This run uses the ASAP7 PDK with modified .lib files. The gates' delay, capacitance and power values were changed, so the results differ from those of the original ASAP7. The other PDK files (.lef, .gds, wire RC) are unchanged.

--- src/rtl/serial_adder_pkg.sv ---
// Shared types and helpers for the serial adder: FSM state encoding and counter sizing.
package serial_adder_pkg;

    typedef enum logic [1:0] {
        IDLE = 2'd0,
        RUN  = 2'd1,
        DONE = 2'd2
    } state_t;

    // Bits needed to count chunks 0..n-1 (never less than one bit).
    function automatic int unsigned cnt_width(input int unsigned n);
        return (n <= 1) ? 1 : $clog2(n);
    endfunction

endpackage

--- src/rtl/full_adder.sv ---
// Single-bit full adder cell.
module full_adder (
    input  logic a,
    input  logic b,
    input  logic c,
    output logic s,
    output logic cout
);

    assign s    = a ^ b ^ c;
    assign cout = (a & b) | (c & (a ^ b));

endmodule

--- src/rtl/serial_adder_chunk.sv ---
// Ripple chain of full_adder cells adding one BITS_PER_CYCLE-wide chunk per cycle.
module serial_adder_chunk #(
    parameter int unsigned BITS_PER_CYCLE = 1
) (
    input  logic [BITS_PER_CYCLE-1:0] a,
    input  logic [BITS_PER_CYCLE-1:0] b,
    input  logic                      cin,
    output logic [BITS_PER_CYCLE-1:0] s,
    output logic                      cout,
    output logic                      c_top
);

    logic [BITS_PER_CYCLE:0] c;

    assign c[0] = cin;

    for (genvar i = 0; i < int'(BITS_PER_CYCLE); i++) begin : g_fa
        full_adder u_fa (
            .a    (a[i]),
            .b    (b[i]),
            .c    (c[i]),
            .s    (s[i]),
            .cout (c[i+1])
        );
    end

    // c_top is the carry into the chunk's top bit; for the last chunk that is the MSB.
    assign cout  = c[BITS_PER_CYCLE];
    assign c_top = c[BITS_PER_CYCLE-1];

endmodule

--- src/rtl/serial_adder.sv ---
// Multi-cycle serial adder, BITS_PER_CYCLE bits per RUN cycle.
// Define SERIAL_ADDER_SUB_EN to add the sub port (a + ~b + 1 when sub=1).
module serial_adder
    import serial_adder_pkg::*;
#(
    parameter int unsigned WIDTH          = 8,
    parameter int unsigned BITS_PER_CYCLE = 1
) (
    input  logic             clk,
    input  logic             rst,
    input  logic             start,
    input  logic [WIDTH-1:0] a,
    input  logic [WIDTH-1:0] b,
    input  logic             cin,
`ifdef SERIAL_ADDER_SUB_EN
    input  logic             sub,
`endif
    output logic             busy,
    output logic             done,
    output logic [WIDTH-1:0] sum,
    output logic             cout,
    output logic             overflow
);

    localparam int unsigned BPC_SAFE = (BITS_PER_CYCLE == 0) ? 1 : BITS_PER_CYCLE;
    localparam int unsigned N        = WIDTH / BPC_SAFE;
    localparam int unsigned CW       = cnt_width(N);

    if (WIDTH < 2 || BITS_PER_CYCLE == 0 || BITS_PER_CYCLE > WIDTH ||
        (WIDTH % BPC_SAFE) != 0) begin : g_bad_cfg
        $error("serial_adder: WIDTH must be >= 2 and a multiple of BITS_PER_CYCLE");
    end

    state_t                    state_q, state_d;
    logic [WIDTH-1:0]          a_q, a_d;
    logic [WIDTH-1:0]          b_q, b_d;
    logic                      carry_q, carry_d;
    logic                      ctop_q, ctop_d;
    logic [CW-1:0]             cnt_q, cnt_d;
    logic [WIDTH-1:0]          psum_q, psum_d;
    logic [WIDTH-1:0]          sum_q, sum_d;
    logic                      cout_q, cout_d;
    logic                      ovf_q, ovf_d;
    logic                      busy_q, busy_d;
    logic                      done_q, done_d;

    logic [BITS_PER_CYCLE-1:0] chunk_s;
    logic                      chunk_cout;
    logic                      chunk_ctop;
    logic [WIDTH-1:0]          psum_shift;

    serial_adder_chunk #(
        .BITS_PER_CYCLE (BITS_PER_CYCLE)
    ) u_chunk (
        .a     (a_q[BITS_PER_CYCLE-1:0]),
        .b     (b_q[BITS_PER_CYCLE-1:0]),
        .cin   (carry_q),
        .s     (chunk_s),
        .cout  (chunk_cout),
        .c_top (chunk_ctop)
    );

    // New chunk enters at the MSB so the finished word lands in place after N shifts.
    if (BITS_PER_CYCLE == WIDTH) begin : g_psum_full
        assign psum_shift = chunk_s;
    end else begin : g_psum_shift
        assign psum_shift = {chunk_s, psum_q[WIDTH-1:BITS_PER_CYCLE]};
    end

    always_comb begin
        state_d = state_q;
        a_d     = a_q;
        b_d     = b_q;
        carry_d = carry_q;
        ctop_d  = ctop_q;
        cnt_d   = cnt_q;
        psum_d  = psum_q;
        sum_d   = sum_q;
        cout_d  = cout_q;
        ovf_d   = ovf_q;
        done_d  = 1'b0;

        case (state_q)
            IDLE, DONE: begin
                if (state_q == DONE) begin
                    sum_d  = psum_q;
                    cout_d = carry_q;
                    ovf_d  = carry_q ^ ctop_q;
                    done_d = 1'b1;
                    state_d = IDLE;
                end
                if (start) begin
                    a_d     = a;
`ifdef SERIAL_ADDER_SUB_EN
                    b_d     = sub ? ~b : b;
                    carry_d = sub ? 1'b1 : cin;
`else
                    b_d     = b;
                    carry_d = cin;
`endif
                    cnt_d   = '0;
                    state_d = RUN;
                end
            end
            RUN: begin
                a_d     = a_q >> BITS_PER_CYCLE;
                b_d     = b_q >> BITS_PER_CYCLE;
                carry_d = chunk_cout;
                ctop_d  = chunk_ctop;
                psum_d  = psum_shift;
                cnt_d   = cnt_q + CW'(1);
                if (cnt_q == CW'(N - 1)) begin
                    state_d = DONE;
                end
            end
            default: state_d = IDLE;
        endcase

        busy_d = (state_d == RUN);
    end

    always_ff @(posedge clk or posedge rst) begin
        if (rst) begin
            state_q <= IDLE;
            a_q     <= '0;
            b_q     <= '0;
            carry_q <= 1'b0;
            ctop_q  <= 1'b0;
            cnt_q   <= '0;
            psum_q  <= '0;
            sum_q   <= '0;
            cout_q  <= 1'b0;
            ovf_q   <= 1'b0;
            busy_q  <= 1'b0;
            done_q  <= 1'b0;
        end else begin
            state_q <= state_d;
            a_q     <= a_d;
            b_q     <= b_d;
            carry_q <= carry_d;
            ctop_q  <= ctop_d;
            cnt_q   <= cnt_d;
            psum_q  <= psum_d;
            sum_q   <= sum_d;
            cout_q  <= cout_d;
            ovf_q   <= ovf_d;
            busy_q  <= busy_d;
            done_q  <= done_d;
        end
    end

    assign busy     = busy_q;
    assign done     = done_q;
    assign sum      = sum_q;
    assign cout     = cout_q;
    assign overflow = ovf_q;

endmodule
--- config.mk ---
export PLATFORM = asap7
export DESIGN_NAME = serial_adder
export DESIGN_NICKNAME = d
export VERILOG_FILES = /design/src/rtl/serial_adder_pkg.sv /design/src/rtl/full_adder.sv /design/src/rtl/serial_adder_chunk.sv /design/src/rtl/serial_adder.sv
export SDC_FILE = /design/constraint.sdc
export NUM_CORES = 1
export LEC_CHECK = 0
export ABC_AREA = 1
export BC_NLDM_LIB_FILES = /design/modified/asap7sc7p5t_AO_RVT_FF_nldm_211120.lib /design/modified/asap7sc7p5t_INVBUF_RVT_FF_nldm_220122.lib /design/modified/asap7sc7p5t_OA_RVT_FF_nldm_211120.lib /design/modified/asap7sc7p5t_SIMPLE_RVT_FF_nldm_211120.lib /design/modified/asap7sc7p5t_SEQ_RVT_FF_nldm_220123.lib
export BUFFER_PORTS_ARGS = -buffer_cell BUFx2_ASAP7_75t_R
export CORE_UTILIZATION = 49
export CORNER = BC
export DETAILED_ROUTE_END_ITERATION = 8
export HOLD_SLACK_MARGIN = 12.0
export PLACE_DENSITY = 0.68
export SLEW_MARGIN = 40
export SYNTH_ARGS = -nofsm -noshare
export SYNTH_HDL_FRONTEND = slang
export SYNTH_HIERARCHICAL = 1
export SYNTH_MINIMUM_KEEP_SIZE = 0
export SYNTH_SLANG_ARGS = --single-unit
--- constraint.sdc ---
# times in ps, capacitances in fF
create_clock -name clk -period 350 [get_ports clk]
set_input_delay 52.5 -clock clk [delete_from_list [all_inputs] [get_ports clk]]
set_output_delay 52.5 -clock clk [all_outputs]
set_load 1 [all_outputs]
--- asap7_excerpts/config.mk ---
# From asap7/config.mk (excerpt)
# The design's config.mk overrides what is set with ?=.
export DONT_USE_CELLS          = *x1p*_ASAP7* *xp*_ASAP7*
export DONT_USE_CELLS          += SDF* ICG*
export PLACE_DENSITY ?= 0.60
export MIN_ROUTING_LAYER       ?= M2
export MIN_CLK_ROUTING_LAYER   ?= M4
export MAX_ROUTING_LAYER       ?= M7
--- asap7_excerpts/tech.lef ---
# From asap7/lef/asap7_tech_1x_201209.lef (excerpt)
LAYER M1
  TYPE ROUTING ;
  DIRECTION VERTICAL ;
  PITCH 0.036 ;
  WIDTH 0.018 ;
END M1
LAYER M2
  TYPE ROUTING ;
  DIRECTION HORIZONTAL ;
  WIDTH 0.018 ;
  PITCH 0.045 0.036 ;
END M2
LAYER M3
  TYPE ROUTING ;
  DIRECTION VERTICAL ;
  PITCH 0.036 ;
  WIDTH 0.018 ;
END M3
LAYER M4
  TYPE ROUTING ;
  DIRECTION HORIZONTAL ;
  PITCH 0.048 ;
  WIDTH 0.024 ;
END M4
LAYER M5
  TYPE ROUTING ;
  DIRECTION VERTICAL ;
  PITCH 0.048 ;
  WIDTH 0.024 ;
END M5
LAYER M6
  TYPE ROUTING ;
  DIRECTION HORIZONTAL ;
  PITCH 0.064 ;
  WIDTH 0.032 ;
END M6
LAYER M7
  TYPE ROUTING ;
  DIRECTION VERTICAL ;
  PITCH 0.064 ;
  WIDTH 0.032 ;
  TYPE ROUTING ;
  DIRECTION VERTICAL ;
END M7
# From asap7/lef/asap7sc7p5t_28_R_1x_220121a.lef (excerpt)
SITE asap7sc7p5t
  CLASS CORE ;
  SIZE 0.054 BY 0.270 ;
END asap7sc7p5t
--- asap7_excerpts/setRC.tcl ---
# From asap7/setRC.tcl (excerpt)
# kohm/um and fF/um, for estimates until the routed wires are extracted.
set_layer_rc -layer M2 -resistance 4.62311E-02 -capacitance 1.84542E-01
set_layer_rc -layer M3 -resistance 3.63251E-02 -capacitance 1.53955E-01
set_layer_rc -layer M4 -resistance 2.03083E-02 -capacitance 1.89434E-01
set_layer_rc -layer M5 -resistance 1.93005E-02 -capacitance 1.71593E-01
set_layer_rc -layer M6 -resistance 1.18619E-02 -capacitance 1.76146E-01
set_layer_rc -layer M7 -resistance 1.25311E-02 -capacitance 1.47030E-01
set_wire_rc -signal -resistance 3.23151E-02 -capacitance 1.73323E-01
set_wire_rc -clock -resistance 5.13971E-02 -capacitance 1.44549E-01
--- asap7_excerpts/modified/cells.lib ---
/* modified .lib: these are not the original PDK's values */
/* Excerpt of the modified library that the flow read. It holds, for a selection of cell families,
   the type with the most instances after synthesis of the first run. Some cells of the worst setup
   path after synthesis of the first run are included. Some of that path's arcs have their delay
   table, with only the index points near the path's slews and loads. Further tables are examples,
   with their first few index points only. All files have the units and conditions of the first.
   Everything else is left out. */
/* /design/modified/asap7sc7p5t_AO_RVT_FF_nldm_211120.lib (modified) */
library (asap7sc7p5t_AO_RVT_FF_nldm_211120) {
  delay_model : table_lookup;
  capacitive_load_unit (1,ff);
  leakage_power_unit : "1pW";
  time_unit : "1ps";
  voltage_unit : "1V";
  nom_voltage : 0.77;
  lu_table_template (delay_template_7x7_x1) {
    variable_1 : input_net_transition;
    variable_2 : total_output_net_capacitance;
  }
  power_lut_template (power_template_7x7_x1) {
    variable_1 : input_transition_time;
    variable_2 : total_output_net_capacitance;
  }
  cell (AOI22x1_ASAP7_75t_R) {
    area : 0.1458;
    leakage_power () {
      value : 103.071;
    }
    pin (Y) {
      direction : output;
      function : "(!A1 * !B1) + (!A1 * !B2) + (!A2 * !B1) + (!A2 * !B2)";
      timing () {
        related_pin : "A1";
        timing_sense : negative_unate;
        timing_type : combinational;
        cell_rise (delay_template_7x7_x1) {
          index_1 ("5, 10, 20");
          index_2 ("0.72, 1.44");
          values ( \
            "10.2766, 12.4585", \
            "12.0351, 14.2064", \
            "15.2261, 17.7585" \
          );
        }
      }
      internal_power () {
        related_pin : "B2";
        when : "(!A1 * !A2 * B1)";
        rise_power (power_template_7x7_x1) {
          index_1 ("5, 10");
          index_2 ("0.72, 1.44, 2.88");
          values ( \
            "0.61187, 0.619643, 0.627423", \
            "0.599594, 0.607589, 0.616526" \
          );
        }
      }
    }
    pin (A1) {
      direction : input;
      capacitance : 1.06703;
    }
    pin (A2) {
      direction : input;
      capacitance : 1.18811;
    }
    pin (B1) {
      direction : input;
      capacitance : 0.981839;
    }
    pin (B2) {
      direction : input;
      capacitance : 1.11122;
    }
  }
}
/* /design/modified/asap7sc7p5t_INVBUF_RVT_FF_nldm_220122.lib (modified) */
library (asap7sc7p5t_INVBUF_RVT_FF_nldm_211120) {
  lu_table_template (delay_template_7x7_x1) {
    variable_1 : input_net_transition;
    variable_2 : total_output_net_capacitance;
  }
  cell (BUFx12f_ASAP7_75t_R) {
    area : 0.26244;
    leakage_power () {
      value : 240.056;
    }
    pin (Y) {
      direction : output;
      function : "A";
      timing () {
        related_pin : "A";
        timing_sense : positive_unate;
        timing_type : combinational;
        cell_fall (delay_template_7x7_x1) {
          index_1 ("40, 80");
          index_2 ("5.76, 11.52, 23.04");
          values ( \
            "19.5264, 21.2302, 24.0379", \
            "25.1774, 26.9792, 29.9437" \
          );
        }
      }
    }
    pin (A) {
      direction : input;
      capacitance : 2.26352;
    }
  }
  cell (INVx1_ASAP7_75t_R) {
    area : 0.04374;
    leakage_power () {
      value : 18.2651;
    }
    pin (Y) {
      direction : output;
      function : "!A";
    }
    pin (A) {
      direction : input;
      capacitance : 0.60167;
    }
  }
  cell (INVx8_ASAP7_75t_R) {
    area : 0.1458;
    pin (Y) {
      direction : output;
      function : "!A";
      timing () {
        related_pin : "A";
        timing_sense : negative_unate;
        timing_type : combinational;
        cell_rise (delay_template_7x7_x1) {
          index_1 ("40, 80, 160");
          index_2 ("5.76, 11.52, 23.04");
          values ( \
            "11.5423, 15.5435, 21.8744", \
            "15.4174, 20.9007, 29.2468", \
            "21.1011, 28.2379, 39.4527" \
          );
        }
      }
    }
    pin (A) {
      direction : input;
      capacitance : 4.50682;
    }
  }
}
/* /design/modified/asap7sc7p5t_SIMPLE_RVT_FF_nldm_211120.lib (modified) */
library (asap7sc7p5t_SIMPLE_RVT_FF_nldm_250407) {
  lu_table_template (delay_template_7x7) {
    variable_1 : input_net_transition;
    variable_2 : total_output_net_capacitance;
  }
  power_lut_template (power_template_7x7) {
    variable_1 : input_transition_time;
    variable_2 : total_output_net_capacitance;
  }
  cell (AND3x1_ASAP7_75t_R) {
    area : 0.08748;
    cell_leakage_power : 50.2962;
    leakage_power () {
      value : 50.2962;
    }
    pin (Y) {
      direction : output;
      function : "(A * B * C)";
      timing () {
        related_pin : "A";
        timing_sense : positive_unate;
        timing_type : combinational;
        cell_rise (delay_template_7x7) {
          index_1 ("5, 10");
          index_2 ("0.72, 1.44, 2.88");
          values ( \
            "20.043, 23.3005, 28.8629", \
            "21.6409, 24.8803, 30.434" \
          );
        }
      }
    }
    pin (A) {
      direction : input;
      capacitance : 0.679455;
    }
    pin (B) {
      direction : input;
      capacitance : 0.636945;
    }
    pin (C) {
      direction : input;
      capacitance : 0.671234;
    }
  }
  cell (FAx1_ASAP7_75t_R) {
    area : 0.20412;
    cell_leakage_power : 129.433;
    leakage_power () {
      value : 129.433;
    }
    pin (CON) {
      direction : output;
      function : "(!A * !B) + (!A * !CI) + (!B * !CI)";
      timing () {
        related_pin : "A";
        timing_sense : negative_unate;
        timing_type : combinational;
        cell_rise (delay_template_7x7) {
          index_1 ("5, 10, 20");
          index_2 ("0.72, 1.44, 2.88");
          values ( \
            "18.4004, 23.3521, 33.1465", \
            "20.1745, 25.1428, 34.9664", \
            "23.4199, 28.388, 38.2363" \
          );
        }
      }
    }
    pin (SN) {
      direction : output;
      function : "(A * B * !CI) + (A * !B * CI) + (!A * B * CI) + (!A * !B * !CI)";
    }
    pin (A) {
      direction : input;
      capacitance : 2.02285;
    }
    pin (B) {
      direction : input;
      capacitance : 2.21956;
    }
    pin (CI) {
      direction : input;
      capacitance : 1.63478;
    }
  }
  cell (NAND2x2_ASAP7_75t_R) {
    area : 0.1458;
    cell_leakage_power : 131.442;
    leakage_power () {
      value : 131.442;
    }
    pin (Y) {
      direction : output;
      function : "(!A) + (!B)";
      timing () {
        related_pin : "B";
        timing_sense : negative_unate;
        timing_type : combinational;
        cell_rise (delay_template_7x7) {
          index_1 ("10, 20");
          index_2 ("1.44, 2.88, 5.76");
          values ( \
            "10.3791, 13.1549, 18.4075", \
            "13.3231, 16.9839, 22.8176" \
          );
        }
      }
    }
    pin (A) {
      direction : input;
      capacitance : 2.60287;
    }
    pin (B) {
      direction : input;
      capacitance : 2.75498;
    }
  }
  cell (NOR3x1_ASAP7_75t_R) {
    area : 0.16038;
    cell_leakage_power : 38.7894;
    leakage_power () {
      value : 38.7894;
    }
    pin (Y) {
      direction : output;
      function : "(!A * !B * !C)";
      timing () {
        related_pin : "A";
        timing_sense : negative_unate;
        timing_type : combinational;
        cell_rise (delay_template_7x7) {
          index_1 ("10, 20, 40");
          index_2 ("0.72, 1.44");
          values ( \
            "7.56404, 9.52434", \
            "9.17729, 11.7578", \
            "11.2988, 14.6148" \
          );
        }
      }
      internal_power () {
        related_pin : "C";
        rise_power (power_template_7x7) {
          index_1 ("5, 10, 20");
          index_2 ("0.72, 1.44, 2.88");
          values ( \
            "1.01735, 1.0206, 1.02213", \
            "1.00962, 1.01355, 1.01763", \
            "1.0037, 1.00658, 1.00979" \
          );
        }
      }
    }
    pin (A) {
      direction : input;
      capacitance : 1.79404;
    }
    pin (B) {
      direction : input;
      capacitance : 1.74561;
    }
    pin (C) {
      direction : input;
      capacitance : 1.6965;
    }
  }
  cell (TIEHIx1_ASAP7_75t_R) {
    area : 0.04374;
    cell_leakage_power : 0.78701;
    leakage_power () {
      value : 0.78701;
    }
    pin (H) {
      direction : output;
      function : "1";
    }
  }
  cell (XOR2x2_ASAP7_75t_R) {
    area : 0.16038;
    cell_leakage_power : 146.68;
    leakage_power () {
      value : 146.68;
    }
    pin (Y) {
      direction : output;
      function : "(A * !B) + (!A * B)";
      timing () {
        related_pin : "A";
        timing_sense : non_unate;
        timing_type : combinational;
        cell_rise (delay_template_7x7) {
          index_1 ("5, 10, 20");
          index_2 ("1.44, 2.88, 5.76");
          values ( \
            "29.808, 33.1441, 38.823", \
            "31.7015, 35.0429, 40.7206", \
            "34.9945, 38.3386, 44.02" \
          );
        }
      }
    }
    pin (A) {
      direction : input;
      capacitance : 0.886285;
    }
    pin (B) {
      direction : input;
      capacitance : 0.962749;
    }
  }
}
/* /design/modified/asap7sc7p5t_SEQ_RVT_FF_nldm_220123.lib (modified) */
library (asap7sc7p5t_SEQ_RVT_FF_nldm_220123) {
  lu_table_template (delay_template_7x7) {
    variable_1 : input_net_transition;
    variable_2 : total_output_net_capacitance;
  }
  power_lut_template (passive_power_template_7x1) {
    variable_1 : input_transition_time;
  }
  cell (DFFASRHQNx1_ASAP7_75t_R) {
    area : 0.37908;
    leakage_power () {
      value : 93.4288;
    }
    pin (QN) {
      direction : output;
      function : "IQN";
      timing () {
        related_pin : "CLK";
        timing_sense : non_unate;
        timing_type : rising_edge;
        cell_fall (delay_template_7x7) {
          index_1 ("5, 10");
          index_2 ("2.88, 5.76, 11.52, 23.04");
          values ( \
            "79.9538, 96.4267, 122.993, 170.416", \
            "82.5836, 99.0516, 125.617, 172.999" \
          );
        }
      }
    }
    pin (CLK) {
      direction : input;
      capacitance : 0.523278;
      internal_power () {
        when : "(!D * !RESETN * !SETN * !QN)";
        rise_power (passive_power_template_7x1) {
          index_1 ("5, 10");
          values ( \
            "0.404745, 0.398889" \
          );
        }
      }
    }
    pin (D) {
      direction : input;
      capacitance : 0.648366;
    }
    pin (RESETN) {
      direction : input;
      capacitance : 0.835025;
    }
    pin (SETN) {
      direction : input;
      capacitance : 1.21104;
    }
    ff (IQN,IQNN) {
      clear : "!SETN";
      clocked_on : "CLK";
      next_state : "!D";
      preset : "!RESETN";
    }
  }
}
# results with the modified .lib
; ---- Yosys cells after proc, flatten, opt, wreduce, memory -nomap -nowiden
; Index checks and enable logic that the tools add are counted.
[totals]
output_inout_bits = 12
input_bits = 20
regBits = 43
[classes]
eq_ne = 5
n_mux = 14
add_sub_neg = 1
bitwise_logic = 6
reduce_logical = 5
[ops]
columns = cell, count
row1 = $pmux W8 S2, 2
row2 = $mux W8, 2
row3 = $mux W2, 3
row4 = $pmux W3 S2, 1
row5 = $eq A2 B1 Y1 const B, 2
row6 = $pmux W2 S2, 1
row7 = $reduce_and A2 Y1, 2
row8 = $add A3 B1 Y3 const B, 1
row9 = $eq A3 B3 Y1 const B, 1
row10 = $mux W1, 3
row11 = $mux W3, 1
row12 = $xor A1 B1 Y1, 3
row13 = $and A1 B1 Y1, 2
row14 = $eq A2 B2 Y1 const B, 1
row15 = $logic_not A2 Y1, 1
row16 = $ne A2 B2 Y1 const B, 1
row17 = $pmux W1 S2, 1
row18 = $reduce_bool A2 Y1, 1
row19 = $reduce_or A2 Y1, 1
row20 = $or A1 B1 Y1, 1

; ---- Logic depth before layout (Yosys ltp)
; Gate-level depths: netlist of the first run.
[logic_depth]
ltp_word = 5
mapped_depth = 8
depth_no_buf = 7

; ---- Modules after synthesis
; Netlist of the first run, hierarchy kept.
[by_module_without_submodules]
columns = mod, area_each_um2, cells_per_inst, seq_area_each_um2, n_inst
row1 = serial_adder, 33.505, 214, 15.921, 1
row2 = full_adder, 0.350, 3, 0.000, 1
row3 = serial_adder_chunk, 0.073, 1, 0.000, 1

; ---- Worst setup path before layout of the first run
; OpenSTA, ideal clock, no wires.
[synth_timing]
kind = reg2reg
start = register busy (netlist name)
end = register b_q[6]
setup_slack_ps = 121.2
n_path_buf = 1
setup_time_ps = 26.3
arrival_ps = 202.5
t_required_ps = 323.7
stages_incl_launch_ff = 7
path_cell_list = DFFASRHQNx1 INVx8 NOR2x2 BUFx12f NOR3x1 INVx2 NAND2x2
[synth_lines]
columns = item, line_no
row1 = end signal: assignment, serial_adder.sv:126  ; b_q <= '0;
row2 = end signal: assignment, serial_adder.sv:139  ; b_q <= b_d;
row3 = end: declaration, serial_adder.sv:36  ; logic [WIDTH-1:0] b_q, b_d;

; ---- Use of the excerpt's cells after synthesis of the first run
[synth_cell_usage]
columns = cell_type, count, total_area_um2
row1 = INVx1, 43, 1.881
row2 = DFFASRHQNx1, 42, 15.921
row3 = AOI22x1, 17, 2.479
row4 = NOR3x1, 16, 2.566
row5 = NAND2x2, 14, 2.041
row6 = AND3x1, 8, 0.700
row7 = BUFx12f, 4, 1.050
row8 = XOR2x2, 2, 0.321
row9 = FAx1, 1, 0.204
row10 = INVx8, 1, 0.146
row11 = TIEHIx1, 1, 0.044
row12 = types not in the excerpt (13), 69, 6.576
row13 = total, 218, 33.928

; ---- Slew, load and delay along the worst setup path after synthesis of the first run
; OpenSTA, ideal clock, no wires.
[synth_launch]
kind = reg2reg
launch_clk_at_ps = 0.0
[synth_arcs]
columns = cell_type, arc, edges, input_transition_ps, fanout, load_cap_fF, cell_delay_ps, t_out_ps
row1 = DFFASRHQNx1, CLK->QN, rise->fall, 0.0, 2, 7.14, 100.2, 100.2
row2 = INVx8, A->Y, fall->rise, 80.0, 10, 11.08, 20.5, 120.6
row3 = NOR2x2, A->Y, rise->fall, 25.5, 9, 17.27, 30.9, 151.6
row4 = BUFx12f, A->Y, fall->fall, 47.2, 10, 17.88, 23.8, 175.4
row5 = NOR3x1, A->Y, fall->rise, 12.7, 1, 1.16, 9.3, 184.7
row6 = INVx2, A->Y, rise->fall, 15.6, 1, 2.75, 8.8, 193.5
row7 = NAND2x2, B->Y, fall->rise, 10.5, 1, 0.65, 9.0, 202.5
[synth_path_end]
arrival_ps = 202.5
t_required_ps = 323.7
setup_slack_ps = 121.2

# results with the modified .lib
==> flow_results.org, run 1 <==
** Setup path
- Tracing the worst setup path back leads to its startpoint at busy.
- In this run the worst setup path terminates at b_q[1].
- In this run the critical register-to-register path is launched from busy.
- In this run the register-to-register setup slack is approximately 76 ps.
- Arrival time of the worst setup path :: slightly below 300 ps
- At the worst endpoint, the required time is 366 ps.
- STA classifies the critical path endpoint as a flop.
- The critical path is of the flop to flop type.
- Measured in cells, the most critical reg-to-reg path has a length of 5.
- The worst setup path is launched from a flop.
- Of all nets on the critical path, the largest fanout is 21.
- Capturing point of the worst reg2reg path :: b_q[1]

** Placement
- DP Area :: 38.2 um^2
- Port buffering added 31 buffers.
- The congestion estimate from routability-driven global placement came to 0.520.
- Before CTS, the worst setup slack after placement is a little under 90 ps.
- Detailed placement ended at an HPWL of between 300 and 400 um.

** GRT
- Via count of the first global-routing pass :: about 1900
- The first global-routing pass estimated 799 um of wire.
- Remaining global-route overflow :: 0
- Entering global routing, the biggest net connects 30 pins.
- For this run, the total global-route usage over all layers was measured as 0.0560.

** Drt
- DRC :: 0
- After detailed routing, the average wire length per cell comes to approximately 1.2 um.
- The detailed router put a total of around 190 um of wire on M2.
- Detailed-route wire length :: 437 um
- M4 WL :: ~32 um
- Drt initial violations :: 69
- For this block, the via count after detailed routing is between 1500 and 2000.
- Routed length on M3 :: 202 um
- Detailed-route vias per instance :: 5.36
- The first detailed-routing pass ran for 2 iterations.
- The count of nets left with antenna violations once routing finished came out at 0.

** Power
- Internal cell power :: around 0.6 mW
- Sw Pwr :: between 0.4 and 0.5 mW
- Of the total power, combinational logic draws 0.481.
- Dividing total power by cell area gives a power density of between 20000 and 30000 nW/um^2.
- The analysis attributes to cell leakage a power of approximately 11 nW.
- Maximum vdd drop :: 5.40 mV
- Switching share of total power :: 0.407
- Share of total power in the clock network :: 0.105
- Sequential share of power :: 0.414

** STA
- Number of pins exceeding their max-slew limit in the final report :: 0
- Worst Max-Slew Pin Slew :: between 90 and 100 ps
- Time the final worst path needs with I/O delays and setup :: roughly 270 ps
- Total Negative Setup Slacks :: 0 ps
- Final hold analysis gives a worst-case slack of ~15 ps.
- Of the available clock period, the critical path in the final layout requires 0.784.
- Final worst slack :: about 76 ps
- Max Clk Rate :: 3650 MHz
- Headroom to the max-slew limit came out at 0.704.
- Setup violations remaining at the end of the flow were counted as 0.
- Setup repair after global routing missed its margin :: false
- Hold Vio Cnt, Final :: 0
- Clock skew on the completed layout was measured at 3.24 ps.

** Logic synthesis
- Part of the Yosys area used for sequential elements :: 0.469
- Synthesized instance count :: 218
- After synthesis, the netlist uses 24 different library cells.
- The average instance in the mapped netlist occupies roughly 0.16 um^2.
- FFs w/ async S/R, synth :: 1.00
- Count of warnings emitted by yosys :: 34
- Post-synth design cell area :: 33.9 um^2
- The most used flip-flop cell after synthesis is DFFASRHQNx1_ASAP7_75t_R.
- After synthesis the netlist holds a flip-flop and latch count of 42.

** Final layout
- Antenna cells :: 0
- NumNets Final :: roughly 310
- Share of the core filled with cells :: 0.581
- Leading cell types in the layout, fill and taps excluded :: INVx1_ASAP7_75t_R, DFFASRHQNx1_ASAP7_75t_R, TIEHIx1_ASAP7_75t_R
- From synthesis to final layout, the design area changed by 14.7%.
- Of the cells placed in the final design, the portion with a size suffix greater than 1 is 0.284.
- After routing the design area is 38.9 um^2.
- Most frequent standard cell in the layout excluding fill and tap cells :: INVx1_ASAP7_75t_R

** Min path
- The min-delay analysis places its worst path in the category input port to flop.

** Clock network
- Clock latency on the worst-skew pair, taken at its later pin, is ~36 ps.
- Number of buffers inserted by post-CTS setup repair :: 0
- After clock tree synthesis, the repair step resized 0 gates.
- Clock net sink count :: 42
- CTS Buf Count :: 5
- The number of hold buffers added after CTS was 1.
- Clock-pin slew of the registers on the worst-case setup and hold paths :: 26 ps
- TritonCTS clock tree :: done
- Maximum buffer depth of the clock tree :: 2
- Number of H-tree branching levels :: 2
- The cell sitting at the root of the clock tree is a BUFx2_ASAP7_75t_R.

** Floorplanning
- The die covers ~110 um^2.
- Standard-cell rows :: 30
- Initial Utilization :: 0.507
- Measured along the x axis, the die boundary spans 10.3 um.
- I/O pin cnt :: 32
- From bottom edge to top edge, the die measures roughly 10 um.
- After floorplanning, the core was sized to cover 66.9 um^2.

** Outcome
- Outcome :: finished, final reports clean

** Job
- Across the run, the number of max-cap violations was 0.
[cell usage after synthesis (2+ instances only)]
library cell,n,area [um^2]
INVx2_ASAP7_75t_R,14,0.816
AND3x1_ASAP7_75t_R,8,0.700
DFFASRHQNx1_ASAP7_75t_R,42,15.9
NOR3x1_ASAP7_75t_R,16,2.57
XOR2x2_ASAP7_75t_R,2,0.321
AOI21x1_ASAP7_75t_R,12,1.40
AO21x1_ASAP7_75t_R,11,0.962
BUFx2_ASAP7_75t_R,2,0.146
INVx1_ASAP7_75t_R,43,1.88
NAND2x2_ASAP7_75t_R,14,2.04
AOI22x1_ASAP7_75t_R,17,2.48
BUFx12f_ASAP7_75t_R,4,1.05
INVx3_ASAP7_75t_R,2,0.146
BUFx6f_ASAP7_75t_R,3,0.437
NOR2x1_ASAP7_75t_R,16,1.40
NOR2x2_ASAP7_75t_R,4,0.583
[worst max-delay path: stages (launching register included)]
cell	delay, ps
DFFASRHQNx1_ASAP7_75t_R	112
NOR2x2_ASAP7_75t_R	58
BUFx6f_ASAP7_75t_R	35
NOR3x1_ASAP7_75t_R	15
INVx2_ASAP7_75t_R	10
NAND2x2_ASAP7_75t_R	10
[final cells by class]
class	count	area, um^2
Sequential cell	42	15.9
Clock inverter	1	0.0729
Multi-Input combinational cell	103	12.8
Tap cell	60	1.75
Tie cell	42	1.84
Fill cell	407	28.0
Clock buffer	7	0.583
Timing Repair Buffer	36	2.80
Inverter	61	3.11
[metal layers]
metal  global-route usage  part of all wire
M7                      0                 0
M2                  0.129              0.43
M5                 0.0202             0.030
M6                      0                 0
M4                 0.0210             0.073
M3                  0.105              0.46
[power groups by stage]
| stage | registers [mW] | clock network, mW | logic [mW] |
|---|---|---|---|
| floorplan | 0.418 | 0 | 0.490 |
| global placement | 0.427 | 0 | 0.488 |
| detailed placement | 0.427 | 0 | 0.492 |
| CTS | 0.421 | 0.109 | 0.494 |
| global route | 0.426 | 0.113 | 0.516 |
| finish | 0.420 | 0.107 | 0.488 |
[cells by family (layout without fill, tap and decap cells)]
group	after synthesis	after routing	synth area share
compound gates	41	41	0.146
xor+xnor	2	2	0.00945
other cells	1	42	0.00129
fa+ha+maj	1	1	0.00602
flops	42	42	0.469
simple gates	59	59	0.217
buf+inv	72	105	0.151
[registers in the layout, indices dropped and copies added, names as in the netlist]
signal and cells:
a_q 8, b_q 8, psum_q 8, sum 8
cnt_q 3, busy 1, carry_q 1, cout 1
ctop_q 1, done 1, overflow 1, state_q 1
[per-stage QoR]
stage          power (mW)  cells
5_1_grt              1.05    352
3_3_place_gp        0.915    343
3_5_place_dp        0.919    343
2_1_floorplan       0.908    259
6_report             1.02    352
4_1_cts              1.02    352
[worst min path at each step]
stage	from	endpoint	slack, ps	depth (start not counted)
after global routing	b[7]	b_q[7]	13	3
after global placement	rst	b_q[1]	56	2
final	b[7]	b_q[7]	15	3
after detailed placement	rst	b_q[1]	56	2
after CTS	b[7]	b_q[7]	15	3
after floorplan	a[7]	a_q[7]	48	2
No activity file was read; power rests on OpenSTA's default activity.
==> run 2, diff against run 1 <==
--- a/config.mk
+++ b/config.mk
@@ -12,7 +12,7 @@
 export CORNER = BC
 export DETAILED_ROUTE_END_ITERATION = 8
 export HOLD_SLACK_MARGIN = 12.0
-export PLACE_DENSITY = 0.68
+export PLACE_DENSITY = 0.7
 export SLEW_MARGIN = 40
 export SYNTH_ARGS = -nofsm -noshare
 export SYNTH_HDL_FRONTEND = slang
==> constraint.sdc (replaced) <==
# times in ps, capacitances in fF
create_clock -name clk -period 220 [get_ports clk]
set_input_delay 33 -clock clk [delete_from_list [all_inputs] [get_ports clk]]
set_output_delay 33 -clock clk [all_outputs]
set_load 1 [all_outputs]
# results with the modified .lib
==> run 2 against run 1 <==
Effect of this change:
- clock power rose by 93%
- critical path depth down 1
- clock skew is 0.12 ps higher
- maximum frequency rose by 32%
- worst setup slack got worse by 64 ps
- worst hold slack better by 1.6 ps
- largest cell class unchanged
- largest power group unchanged
==> flow_results.org, run 2 (synthesis gave the netlist of run 1 again) <==
** Setup path
- Required time of the critical path :: 236 ps
- The worst setup path is captured at a flop.
- At the worst endpoint, the arrival time is 225 ps.
- Capturing point of the worst reg2reg path :: psum_q[7]
- FF-to-FF Start :: carry_q
- The number of cells on the worst reg-to-reg path is 4.
- The critical path in this run is classified as flop to flop.
- The worst register-to-register path has a setup slack of ~12 ps.
- In this run the worst path has a maximum fanout of 3.
- The worst setup path is launched from a flop.

** Floorplanning
- Standard cell core area :: between 60 and 70 um^2
- I/O pin cnt :: 32
- For this configuration, the core starts out at a cell density of 0.507.
- Die Y :: slightly above 10 um
- From left edge to right edge, the die measures between 10 and 15 um.
- The initialized floorplan defines 30 standard-cell rows.
- Overall die area :: about 110 um^2

** Placement
- Setup Slack @ Placement :: between 15 and 20 ps
- Weighted congestion at the end of routability-driven global placement :: approximately 0.5
- The placed instances occupy a cell area of 39.0 um^2.
- Detailed placement ended at an HPWL of 330 um.
- The number of placed instances, taps included, is 348.
- Port buffering added 31 buffers.

** STA
- Setup repair after global routing missed its margin :: false
- Max Clk Rate :: around 4800 MHz
- In the finished design, the share of the clock period the worst path needs comes to 0.948.
- Between clock sinks in the finished design, the worst skew comes to 3.36 ps.
- Setup violations remaining at the end of the flow were counted as 0.
- For the pin with the worst max-slew slack, the measured transition is 94.0 ps.
- Total Negative Setup Slacks :: 0 ps
- After layout, the minimum clock period comes to 208 ps.
- The number of failing hold endpoints at the final stage was 0.
- Final worst slack :: approximately 12 ps
- In this run the tightest slew margin relative to its limit is 0.706.
- Number of pins exceeding their max-slew limit in the final report :: 0

** Clock network
- Clock-pin slew was measured on the worst setup and hold paths at between 20 and 30 ps.
- TritonCTS clock tree :: done
- In this run the clock root is driven by a BUFx2_ASAP7_75t_R.
- Number of H-tree branching levels :: 2
- Clock net sink count :: 42
- Clock Latency Late Sink :: around 36 ps
- CTS Buf Count :: 5
- Number of gates given a new drive strength after cts :: 0
- Maximum buffer depth of the clock tree :: 2

** Power
- PD cells :: 40800 nW/um^2
- LEAKAGE :: about 12 nW
- Across the VDD grid, the largest voltage drop is between 9 and 10 mV.

** Final layout
- With fillers left out, the area of the finished cells amounts to around 43 um^2.
- The number of antenna diodes in the final layout is 0.
- The top cell types in the final layout, fill and taps aside, are BUFx2_ASAP7_75t_R, INVx1_ASAP7_75t_R, DFFASRHQNx1_ASAP7_75t_R, TIEHIx1_ASAP7_75t_R, AOI22x1_ASAP7_75t_R.
- Compared with the post-synthesis result, the final layout area differs by 25.4%.
- Number of cells in the finished layout apart from fillers :: 393
- Leaving out fill and tap cells, the most frequent cell in the layout is BUFx2_ASAP7_75t_R.
- Of the cells placed in the final design, the portion with a size suffix greater than 1 is 0.378.
- NumNets Final :: between 300 and 400

** Drt
- After detailed routing, the average wire length per cell comes to 1.20 um.
- Drt initial violations :: 28
- Before antenna repair, the detailed router went through 3 iterations.
- Remaining number of nets flagged by the antenna check after routing :: 0
- Detailed-route wire length :: between 400 and 500 um
- Using the TritonRoute via totals, the vias-per-cell ratio works out to ~5.3.
- Across all layers, the routed design uses slightly above 2000 vias.
- DRC :: 0

** GRT
- Overall routing resource usage :: 0.0585
- Entering global routing, the biggest net connects between 40 and 50 pins.
- The first global-routing pass estimated ~840 um of wire.
- Remaining global-route overflow :: 0
- The number of global-route vias before repair was around 2000.

** Min path
- Hold path depth :: 5
- The path class of the tightest hold or removal check is input port to flop.
- The worst hold path begins at b[7].
- Min-Delay Endpoint :: b_q[7]

** Job
- Across the run, the number of max-cap violations was 0.

** Outcome
- Outcome :: finished, final reports clean
[run 2: worst max-delay path by stage]
stage / endpoint / cells past startpoint / startpoint / slack (ps)
final: psum_q[7] / 4 / carry_q / 12
after global routing: psum_q[7] / 4 / carry_q / 3
after CTS: psum_q[7] / 4 / b_q[0] / 3
after detailed placement: psum_q[7] / 4 / b_q[0] / 17
after global placement: psum_q[7] / 4 / b_q[0] / 19
after floorplan: b_q[6] / 6 / busy / -8
[run 2: report_power, final]
group | switching, mW | total, mW | internal, mW
Clock | 0.0994 | 0.207 | 0.108
Sequential | 0.104 | 0.656 | 0.552
Combinational | 0.487 | 0.873 | 0.386
Total | 0.690 | 1.74 | 1.05
[run 2: through the flow]
| stage | hold WS [ps] | power, mW | utilization |
|---|---|---|---|
| 3_5_place_dp | 41.3 | 1.51 | 0.583 |
| 5_1_grt | 15.3 | 1.79 | 0.636 |
| 6_report | 16.5 | 1.74 | 0.636 |
| 2_1_floorplan | 28.2 | 1.46 | - |
| 3_3_place_gp | 40.6 | 1.50 | 0.583 |
| 4_1_cts | 15.0 | 1.73 | 0.633 |
[run 2: critical path, stage by stage, from the launching register on]
cell and delay, ps:
DFFASRHQNx1_ASAP7_75t_R 78, INVx1_ASAP7_75t_R 20, FAx1_ASAP7_75t_R 65, INVx3_ASAP7_75t_R 9, AO21x1_ASAP7_75t_R 15
[run 2: area by class of cell]
cell class | instances | area, um^2
repair buffers | 77 | 6.01
clock buffers | 6 | 0.685
well taps | 60 | 1.75
fillers | 351 | 24.4
multi-input cells | 103 | 13.1
tie cells | 42 | 1.84
inverters | 61 | 3.11
clock inverters | 2 | 0.146
flip-flops and latches | 42 | 15.9
[run 2: routing by layer]
metal  routed length [um]  track usage  share of wire  vias up
M1                      -            -              -      844
M7                      0            0              0        -
M3                    246        0.122           0.52       75
M4                     31       0.0217          0.066       19
M2                    173        0.119           0.37     1137
M5                     18       0.0218          0.038        0
M6                      0            0              0        0
[run 2: what timing repair did]
action	CTS	global route
hold buffers	35	0
endpoints found under the setup margin	0	1
setup buffers	0	2
endpoints found under the hold margin	59	0
==> run 3, diff against run 2 <==
--- a/config.mk
+++ b/config.mk
@@ -7,7 +7,7 @@
 export LEC_CHECK = 0
 export ABC_AREA = 1
 export BC_NLDM_LIB_FILES = /design/modified/asap7sc7p5t_AO_RVT_FF_nldm_211120.lib /design/modified/asap7sc7p5t_INVBUF_RVT_FF_nldm_220122.lib /design/modified/asap7sc7p5t_OA_RVT_FF_nldm_211120.lib /design/modified/asap7sc7p5t_SIMPLE_RVT_FF_nldm_211120.lib /design/modified/asap7sc7p5t_SEQ_RVT_FF_nldm_220123.lib
-export BUFFER_PORTS_ARGS = -buffer_cell BUFx2_ASAP7_75t_R
+export BUFFER_PORTS_ARGS = -buffer_cell BUFx4_ASAP7_75t_R
 export CORE_UTILIZATION = 49
 export CORNER = BC
 export DETAILED_ROUTE_END_ITERATION = 8
# results with the modified .lib
==> run 3 against run 2 <==
Effect of this change:
- die area unchanged
- global-route usage increased by 0.070 points
- sequential power hardly changed
- sequential cell count stayed put
- first-iteration DRC count up 25%
- via count decreased by 4.0%
- worst setup slack better by 1.5 ps
- worst hold slack worse by 7.8 ps
- design area rose by 0.38%
- critical endpoint unchanged
==> flow_results.org, run 3 (synthesis gave the netlist of run 1 again) <==
** Outcome
- Outcome :: finished, final reports clean

** Floorplanning
- Initial Utilization :: 0.507
- In this run the horizontal extent of the chip is about 10 um.
- Die Y :: a little over 10 um
- Standard-cell rows :: 30
- In this run the count of I/O pins placed on the die edge is 32.
- Standard cell core area :: 66.9 um^2
- The die covers between 100 and 150 um^2.

** Power
- The analysis attributes to net switching a power of ~0.7 mW.
- Summed over all cells, the static leakage comes to 12.6 nW.
- Of the total power, the share spent switching nets is 0.376.
- Sequential share of power :: 0.361
- Share of total power in the clock network :: 0.151
- Internal cell power :: 1.14 mW
- IR analysis of the VDD net gives a maximum drop of between 9 and 10 mV.
- Overall Power :: between 1.5 and 2 mW
- Power spread over the standard cell area amounts to approximately 43000 nW/um^2.
- The share of total power dissipated in combinational logic is 0.488.

** Setup path
- In this run the worst path has a maximum fanout of 2.
- For this run, the slowest stage of the critical path takes slightly below 90 ps.
- STA classifies the critical path endpoint as a flop.
- Worst R2R Path Depth :: 4
- Slack of the worst reg-to-reg path :: roughly 13 ps
- The worst setup path is of the flop to flop kind.
- The worst register-to-register path begins at a_q[0].
- STA classifies the critical path startpoint as a flop.
- WP buf/inv :: 2
- For the worst setup path, the data required time is about 240 ps.
- Largest delay contributor family on the critical path :: flip-flops
- Chain of cells forming the critical path :: INVx1 > FAx1 > INVx3 > AO21x1
- Arrival time of the worst setup path :: around 230 ps
- Capturing point of the worst reg2reg path :: psum_q[7]
- Among all stages on the critical path, the largest delay is contributed by DFFASRHQNx1_ASAP7_75t_R.

** STA
- Setup violations remaining at the end of the flow were counted as 0.
- Headroom to the max-slew limit came out at 0.702.
- Setup repair after global routing left no endpoint under its margin.
- The number of failing hold endpoints at the final stage came to 0.
- For the finished layout, the period the worst path requires is slightly above 200 ps.
- Setup total negative slack on the finished layout was measured at 0 ps.
- Worst-case clock skew :: approximately 3.2 ps
- Dividing the final minimum period by the clock period gives 0.941.
- The number of max-slew violations in the final report came to 0.
- For this run, the top clock speed supported by timing is a little under 5000 MHz.
- At the pin with the least slew margin, the transition time is between 90 and 100 ps.

** Clock network
- Clock Latency Late Sink :: between 30 and 40 ps
- CTS Buf Count :: 5
- In this run the post-CTS setup repair buffer count came out at 0.
- Once the clock tree was built, the resizer swapped 0 gates to a different size.
- Maximum buffer depth of the clock tree :: 2
- Post-CTS Hold Fix Bufs :: 22
- Clock-pin slew was measured on the worst setup and hold paths at around 28 ps.
- CTS saw 42 sinks.
- Number of H-tree branching levels :: 2
- The root buffer cell chosen for the clock tree is BUFx2_ASAP7_75t_R.
- TritonCTS clock tree :: done

** GRT
- Via count of the first global-routing pass :: 1977
- M2 is the most crowded layer.
- Wire length of the first global-routing pass :: approximately 830 um
- M2 track utilization from global routing :: 0.125
- Overall routing resource usage :: 0.0592
- In the global route stage, M3 resource usage came out at 0.120.
- GR Util M4 :: 0.0217
- Maximum number of pins on one net before global-route repair :: 43
- For this run the aggregate overflow at the end of global routing stands at 0.

** Job
- MaxCap Viol Count :: 0

** Final layout
- Number of fill cells in the layout :: approximately 360
- The finished layout holds roughly 380 standard cells, fillers aside.
- The library cell used most frequently in the layout, excluding fill and tap cells, is INVx1_ASAP7_75t_R.
- Leading cell types in the layout, fill and taps excluded :: INVx1_ASAP7_75t_R, DFFASRHQNx1_ASAP7_75t_R, TIEHIx1_ASAP7_75t_R
- The repair_antennas step left the layout with diodes totalling 0.
- Area of all placed cells without fillers :: approximately 43 um^2
- Area taken by multi-input logic gates :: roughly 13 um^2
- Reg area :: roughly 16 um^2
- Fraction of final layout cells with drive strength greater than 1 :: 0.351
- Share of the core filled with cells :: 0.638
- From synthesis to final layout, the design area changed by 25.9%.
- The final layout contains approximately 340 nets.

** Drt
- Drt initial violations :: 35
- Vias post-DR :: 1992
- Using the TritonRoute via totals, the vias-per-cell ratio works out to about 5.3.
- After detailed routing, the average wire length per cell comes to roughly 1.2 um.
- Routed length on M3 :: 241 um
- Detailed-route wire length :: 470 um
- In the routed design, unresolved DRC markers number 0.
- Remaining number of nets flagged by the antenna check after routing :: 0
- M4 WL :: 26 um
- Number of iterations in the first detailed-routing pass :: 2
- Detailed-routing wirelength on M2 :: around 180 um

** Min path
- Classification of the worst-slack hold path :: input port to async pin

** Placement
- Count of buffers inserted at the top-level ports :: 31
- Half-perimeter wire length after detailed placement :: 340 um
- The congestion estimate from routability-driven global placement came to roughly 0.5.
- DP Area :: around 40 um^2
- Total instance count after detailed placement :: ~350
run 3: cell count changes in the layout (fill, tap and decap cells not counted), sizes merged:
cell	previous run	this run
INV	63	61
BUF	83	71
run 3: area by class of cell:
class                      count  area share
inverter                      61      0.0727
multi-input combinational    103       0.307
tap                           60      0.0410
tie                           42      0.0430
clock buffer                   8      0.0263
sequential                    42       0.373
timing repair buffer          63       0.138
run 3: metrics by stage:
step	setup WS (ps)	hold slack [ps]
2_1_floorplan	-7.85	28.2
3_3_place_gp	18.7	45.9
3_5_place_dp	16.0	45.9
4_1_cts	10.8	12.2
5_1_grt	5.42	12.1
6_report	13.0	8.67
run 3: how the worst max path moves through the flow:
stage            from   endpoint  cells past startpoint
2_1_floorplan    busy     b_q[6]                      6
3_3_place_gp   b_q[0]  psum_q[7]                      4
3_5_place_dp   b_q[0]  psum_q[7]                      4
4_1_cts        a_q[0]  psum_q[7]                      4
5_1_grt        b_q[0]  psum_q[7]                      4
6_report       a_q[0]  psum_q[7]                      4
run 3: metal layers:
| metal | vias to the layer above | part of all wire |
|---|---|---|
| M3 | 57 | 0.51 |
| M7 | - | 0 |
| M1 | 816 | - |
| M6 | 0 | 0 |
| M2 | 1098 | 0.39 |
| M5 | 0 | 0.043 |
| M4 | 21 | 0.055 |
run 3: power groups by stage:
| stage | Sequential, mW | Combinational (mW) | Clock [mW] |
|---|---|---|---|
| after global placement | 0.670 | 0.875 | 0 |
| final | 0.659 | 0.889 | 0.275 |
| after floorplan | 0.668 | 0.789 | 0 |
| after detailed placement | 0.672 | 0.884 | 0 |
| after global routing | 0.668 | 0.933 | 0.286 |
| after CTS | 0.661 | 0.897 | 0.279 |
run 3: worst min-delay path: stages:
cell	delay, ps
BUFx2_ASAP7_75t_R	9
BUFx4_ASAP7_75t_R	15
INVx1_ASAP7_75t_R	5
BUFx3_ASAP7_75t_R	34
